==> src/rtl/reset_seq.sv <==
// Reset sequencer: holds a bank of active-high resets until PLL lock has been
// stable for HOLD_CYCLES, then releases them in index order STAGGER cycles apart.
module reset_seq #(
  parameter int NUM_OUT     = 3,
  parameter int HOLD_CYCLES = 16,
  parameter int STAGGER     = 8
) (
  input  logic               clk,
  input  logic               arst_n,
  input  logic               locked,
  input  logic               sw_rst,
  output logic [NUM_OUT-1:0] rst_out,
  output logic               ready,
  output logic               busy
);

  localparam int CNT_MAX = (HOLD_CYCLES > STAGGER) ? HOLD_CYCLES : STAGGER;
  localparam int CW      = $clog2(CNT_MAX) + 1;
  localparam int IW      = $clog2(NUM_OUT) + 1;

  localparam logic [CW-1:0] HOLD_LAST = CW'(HOLD_CYCLES - 1);
  localparam logic [CW-1:0] STAG_LAST = CW'(STAGGER - 1);
  localparam logic [IW-1:0] IDX_LAST  = IW'(NUM_OUT - 1);

  typedef enum logic [1:0] {WAIT_LOCK, HOLD, RELEASE, RUN} state_t;

  state_t        state;
  logic [CW-1:0] cnt;
  logic [IW-1:0] idx;
  logic          lock_meta;
  logic          locked_s;

  // locked comes straight from the PLL, so it crosses into clk here
  always_ff @(posedge clk or negedge arst_n) begin
    if (!arst_n) begin
      lock_meta <= 1'b0;
      locked_s  <= 1'b0;
    end else begin
      lock_meta <= locked;
      locked_s  <= lock_meta;
    end
  end

  always_ff @(posedge clk or negedge arst_n) begin
    if (!arst_n) begin
      state   <= WAIT_LOCK;
      cnt     <= '0;
      idx     <= '0;
      rst_out <= '1;
      ready   <= 1'b0;
      busy    <= 1'b1;
    end else if (!locked_s && state != WAIT_LOCK) begin
      // lock loss outranks a coincident software request
      state   <= WAIT_LOCK;
      cnt     <= '0;
      idx     <= '0;
      rst_out <= '1;
      ready   <= 1'b0;
      busy    <= 1'b1;
    end else if (sw_rst && state != WAIT_LOCK) begin
      state   <= HOLD;
      cnt     <= '0;
      idx     <= '0;
      rst_out <= '1;
      ready   <= 1'b0;
      busy    <= 1'b1;
    end else begin
      case (state)
        WAIT_LOCK: begin
          if (locked_s) begin
            state <= HOLD;
            cnt   <= '0;
          end
        end
        HOLD: begin
          if (cnt == HOLD_LAST) begin
            rst_out[0] <= 1'b0;
            cnt        <= '0;
            idx        <= IW'(1);
            if (NUM_OUT == 1) begin
              state <= RUN;
              ready <= 1'b1;
              busy  <= 1'b0;
            end else begin
              state <= RELEASE;
            end
          end else begin
            cnt <= cnt + 1'b1;
          end
        end
        RELEASE: begin
          if (cnt == STAG_LAST) begin
            for (int i = 1; i < NUM_OUT; i++)
              if (idx == IW'(i)) rst_out[i] <= 1'b0;
            cnt <= '0;
            idx <= idx + 1'b1;
            if (idx == IDX_LAST) begin
              state <= RUN;
              ready <= 1'b1;
              busy  <= 1'b0;
            end
          end else begin
            cnt <= cnt + 1'b1;
          end
        end
        RUN:     ;
        default: state <= WAIT_LOCK;
      endcase
    end
  end

endmodule

==> config.mk <==
export PLATFORM = ihp-sg13g2
export DESIGN_NAME = reset_seq
export DESIGN_NICKNAME = d
export VERILOG_FILES = /design/src/rtl/reset_seq.sv
export SDC_FILE = /design/constraint.sdc
export NUM_CORES = 1
export LEC_CHECK = 0
export BUFFER_PORTS_ARGS = -buffer_cell sg13g2_buf_2
export CORE_UTILIZATION = 40
export CTS_CLUSTER_SIZE = 8
export DETAILED_ROUTE_END_ITERATION = 10
export GPL_TIMING_DRIVEN = 0
export HOLD_SLACK_MARGIN = 0.02
export SYNTH_ARGS = -nofsm -noshare
export SYNTH_HDL_FRONTEND = slang
export SYNTH_SLANG_ARGS = --single-unit
==> constraint.sdc <==
create_clock -name clk -period 1.7 [get_ports clk]
set_input_delay 0.17 -clock clk [delete_from_list [all_inputs] [get_ports clk]]
set_output_delay 0.17 -clock clk [all_outputs]
set_load 0.005 [all_outputs]
==> results of run 1 <==
## critical path, stage by stage, from the launching register on
cell      delay, ns
dfrbpq_1       0.20
buf_8          0.07
buf_1          0.14
nand3_1        0.24
or4_1          0.26
a21oi_2        0.08
o21ai_1        0.07
## power by group through the flow
stage,registers (mW),clock network [mW],logic [mW]
6_report,0.512,0.144,0.0417
5_1_grt,0.511,0.163,0.0464
4_1_cts,0.511,0.147,0.0418
3_5_place_dp,0.519,0,0.0417
3_3_place_gp,0.519,0,0.0374
2_1_floorplan,0.519,0,0.0248
## cells in the mapped netlist (all sizes together)
cell type,instances,share of area [%]
o21ai,17,8.6
dfrbpq,16,44
inv,12,3.7
nand2,12,4.9
buf,9,6.1
a21oi,8,4.7
nand2b,6,3.0
nand3,6,3.0
nor2b,6,3.2
nand4,5,3.0
nor3,4,2.0
a21o,3,2.1
a22oi,3,1.8
nor4,3,3.0
and2,2,1.0
nor2,2,0.81
or2,2,1.0
or4,2,1.6
a221oi,1,0.81
and3,1,0.71
and4,1,0.81
## worst paths after layout
| kind | slack, ns | end |
|---|---|---|
| max in group asynchronous | 0.99 | cnt[4] |
| setup / recovery | 0.50 | idx[2] |
| min in group asynchronous | 0.16 | rst_out[2] |
| setup reg to reg | 0.50 | idx[2] |
| hold reg to reg | 0.19 | locked_s |
| hold / removal | 0.07 | lock_meta |
## per-layer routing
layer	global-route usage (%)	share of wire [%]
Metal2	12.9	53
Metal3	7.30	43
Metal4	0	4.5
Metal5	0	0
## layout by cell type, fill, tap and decap left out, types with 3 or more instances in the layout
cell / n
a21oi_1: 6
nand4_1: 5
nand2_1: 12
buf_2: 15
a21o_1: 3
buf_1: 13
nor3_1: 4
dfrbpq_1: 16
o21ai_1: 17
nor2b_1: 5
a22oi_1: 3
nand3_1: 6
inv_1: 12
nand2b_1: 6
## flip-flops by register name, indices dropped and copies added, names as in the netlist
signal and count:
rst_out 3, locked_s 1, lock_meta 1, idx 3, cnt 5, state 2
ready 1
## through the flow
step                      area (um2)  util (%)  hold WS (ns)  instances
final                           1970      46.3        0.0690        143
after global placement          1860      43.7         0.186        129
after detailed placement        1930      45.2         0.189        138
after global routing            1970      46.3        0.0439        143
after CTS                       1970      46.3        0.0634        143
after floorplan                 1790         -         0.184        121
## layout make-up
cell class | count | area (um2) | area share (%)
Multi-Input combinational cell | 84 | 829 | 42.1
Sequential cell | 16 | 784 | 39.8
Timing Repair Buffer | 17 | 138 | 7.00
Buffer | 9 | 109 | 5.52
Inverter | 12 | 65.3 | 3.31
Clock buffer | 5 | 45.4 | 2.30
## kinds of logic (layout without fill, tap and decap cells)
| group | count (synthesis) | after routing | share of synthesized area, % |
|---|---|---|---|
| AOI/OAI and AO/OA | 32 | 32 | 18.1 |
| DFF | 16 | 16 | 43.9 |
| buffers and inverters | 21 | 43 | 9.75 |
| and+or+nand+nor | 52 | 52 | 28.3 |
==> qor.txt, run 1 <==
full die area = 10,400 um2
antenna violations before repair = 0
post-CTS resize count = 0
clock sinks = 16
root buf cell = buf_2
crit-path max FO = 8
synthesized area per cell = 14.8 um2
Yosys cell types = 27
Worst Hold Class = in -> reg
clk_skew = 0.0101 ns
crit end category = flip-flop
hpwl dp = 2500 um
CP Launch Type = flip-flop
P_int = 0.585 mW
TAP cells = 0
CTS H-tree lvls = 2
Metal2 Wirelength = 1710 um
crit path DAT = 1.27 ns
unrepaired setup endpoints after global routing = false
hold buffers post-CTS = 0
CTS tree = done
Die Wd = 102 um
vias in the first global route = 879
share of layout cells above drive strength 1 = 16.1%
die height = 102 um
Port Buffer Count = 8
Final Hold Vio Count = 0
worst setup margin = 0.497 ns
Combinational Power Share = 6.0%
LEAKAGE = 146 nW
number of CTS-inserted buffers = 5
global route overflow = 0
DR vias/cell = 6.25
drt wl/cell = 22.7 um
Clock transition at path regs = 0.06 ns
Synth Cell Area = 1790 um2
Slew headroom = 87.6%
dpl ws = 0.543 ns
Clk pwr share = 20.6%
GRT Overall Usage = 4.86%
Flop pwr share = 73.4%
status = finished clean
first-pass GRT wire length = 5500 um
IO Pins = 9
MaxCap Viol Count = 0
fmax = 831 MHz
Clk Latency, worst-skew pair = 0.19 ns
R2R depth = 6
max-fanout violation count = 0
NetSw = 0.112 mW
Post-CTS Setup Inserts = 0
crit share post-route = 70.8%
Yosys Warn Count = 1
switch share = 16.1%
remaining antenna violation count = 0
via count = 894
core area = 4260 um2
WL Metal4 = 145 um
# DRC = 0
flop and latch count out of synthesis = 16
Slew Viols, Final = 0
Seq/Total Area, Yosys = 43.9%
Antenna Cells = 0
final setup violation count = 0
Rows = 17
Starting Density = 42.0%
Reg-to-Reg Start = cnt[0]
hold path cells = 1
Fillers = 282
Bufs on Longest Clock Path = 2
Least-Margin Pin Slew = 0.311 ns
VDD IR max = 1.47 mV
DRT Pass-1 Iters = 4
Setup TNS Final = 0 ns
largest net degree at the start of global routing = 9
Starting DRT DRC Count = 125
HP Start = locked
Area Growth Syn to Fin = 10.3%
Metal3 WL post-DR = 1390 um
power density over the cells = 354 nW/um2
cells after synthesis = 121
Nets = 149
Tmin final = 1.20 ns
CP required = 1.77 ns
Setup crit start = cnt[0]
Detailed Route WL = 3240 um
syn nets = 125
RD Place Congestion = 0.474
Setup CP Type = reg -> reg
total power = 0.697 mW
(Power assumes the default switching activity.)
==> run 2, diff against run 1 <==
clock period = 1 ns   (was 1.7 ns; I/O delays follow)
==> run 2 against run 1 <==
Via count rose by 4.5%. Cell area up 8.9%. Fmax is 24% higher. Critical path type unchanged. Sequential share of layout area shrank 3.1 points. Largest cell class unchanged. Die area did not move.
==> qor.txt, run 2 (synthesis gave the netlist of run 1 again) <==
status = finished clean
LEAKAGE = 138 nW
Detailed Route WL = 3440 um
crit share post-route = 96.8%
Final Hold Vio Count = 0
Util after Layout = 50.4%
reg-to-reg slack, setup = 0.03 ns
GRT Overall Usage = 5.04%
final instance area = 2150 um2
CP required = 1.07 ns
most flop-heavy register = cnt
commonest non-fill, non-tap cells in the layout = buf_2 (17), o21ai_1 (17), dfrbpq_1 (14)
Die Wd = 102 um
die height = 102 um
share of layout cells above drive strength 1 = 27.2%
Starting DRT DRC Count = 140
drt wl/cell = 22.8 um
CTS H-tree lvls = 2
crit-path max FO = 4
VDD IR max = 2.97 mV
MaxCap Viol Count = 0
Rows = 17
max reg flops = 5
fin cells = 151
hpwl dp = 2500 um
RD Place Congestion = 0.474
Reg area = 787 um2
total power = 1.20 mW
clock sinks = 16
CP Launch Type = flip-flop
power density over the cells = 560 nW/um2
number of CTS-inserted buffers = 5
Slew Viols, Final = 0
Clock transition at path regs = 0.06 ns
core area = 4260 um2
# DRC = 0
hold slack final = 0.0936 ns
full die area = 10,400 um2
Setup CP Type = reg -> reg
clk_skew = 0.0101 ns
final setup violation count = 0
TAP cells = 0
Least-Margin Pin Slew = 0.226 ns
Area Growth Syn to Fin = 20.1%
Nets = 157
DR vias/cell = 6.19
IO Pins = 9
crit end category = flip-flop
Slew headroom = 91.0%
R2R depth = 7
Bufs on Longest Clock Path = 2
largest net degree at the start of global routing = 9
Setup crit start = cnt[0]
fmax = 1030 MHz
Fillers = 280
Largest regs = cnt: 5 flops, idx: 3 flops, rst_out: 3 flops
global route overflow = 0
Tmin final = 0.968 ns
multi-input logic area = 856 um2
Starting Density = 42.0%
CTS tree = done
Port Buffer Count = 8
root buf cell = buf_2
unrepaired setup endpoints after global routing = true
Placed Instances = 138
Antenna Cells = 0
post-placement cell area = 1930 um2
first-pass GRT wire length = 5730 um
vias in the first global route = 902
Clk Latency, worst-skew pair = 0.19 ns
max-fanout violation count = 0
Reg-to-Reg Start = cnt[0]
via count = 934
Worst Hold Class = in -> async
remaining antenna violation count = 0
antenna violations before repair = 0
DRT Pass-1 Iters = 4
crit path DAT = 1.04 ns
## run 2: cell types whose count changed in the layout (fill, tap and decap cells not counted), moves of 3 or more
cell / previous run / this run
buf_4: 1 / 4
nor2b_2: 1 / 4
buf_8: 2 / 5
nor2b_1: 5 / 2
## run 2: metal layers
metal | global-route usage (%) | up-vias | wire, um | part of all wire [%]
Metal5 | 0 | - | 0 | 0
Metal4 | 0 | 0 | 112 | 3.3
Metal3 | 7.33 | 30 | 1440 | 42
Metal2 | 13.7 | 414 | 1890 | 55
Metal1 | - | 490 | - | -
## run 2: worst max-delay path, stage by stage (launching register included)
cell and delay (ns):
dfrbpq_2 0.21, buf_8 0.07, and3_1 0.13, buf_8 0.08, buf_1 0.07, nand4_1 0.11, a22oi_1 0.12, o21ai_1 0.07
## run 2: what timing repair did
action	4_1_cts	5_1_grt
hold endpoints to repair	1	0
endpoints found under the setup margin	13	14
setup buffers	4	4
pin swaps	5	7
gates resized for setup	10	16
hold buffers	1	0
## run 2: final timing paths
| kind | endpoint |
|---|---|
| max | idx[1] |
| min | rst_out[2] |
| max reg2reg | idx[1] |
| min reg2reg | locked_s |
| max in group asynchronous | cnt[4] |
| min in group clk | state[0] |
## run 2: power by group
group / switching, mW / internal, mW
Combinational: 0.0447 / 0.0426
Clock: 0.143 / 0.0990
Sequential: 0.00466 / 0.867
Total: 0.193 / 1.01
## run 2: layout make-up
| cell class | instances | share of cell area [%] |
|---|---|---|
| Multi-Input combinational cell | 84 | 39.9 |
| Sequential cell | 16 | 36.7 |
| Timing Repair Buffer | 26 | 13.4 |
| Buffer | 8 | 4.65 |
| Inverter | 12 | 3.21 |
| Clock buffer | 5 | 2.11 |
## run 2: per-stage QoR
step | setup TNS (ns) | setup slack, ns
floorplan | 0 | 0.0987
global placement | -0.00637 | -0.00332
detailed placement | -1.26 | -0.157
CTS | 0 | 0.00393
global route | -0.0724 | -0.0173
finish | 0 | 0.0323
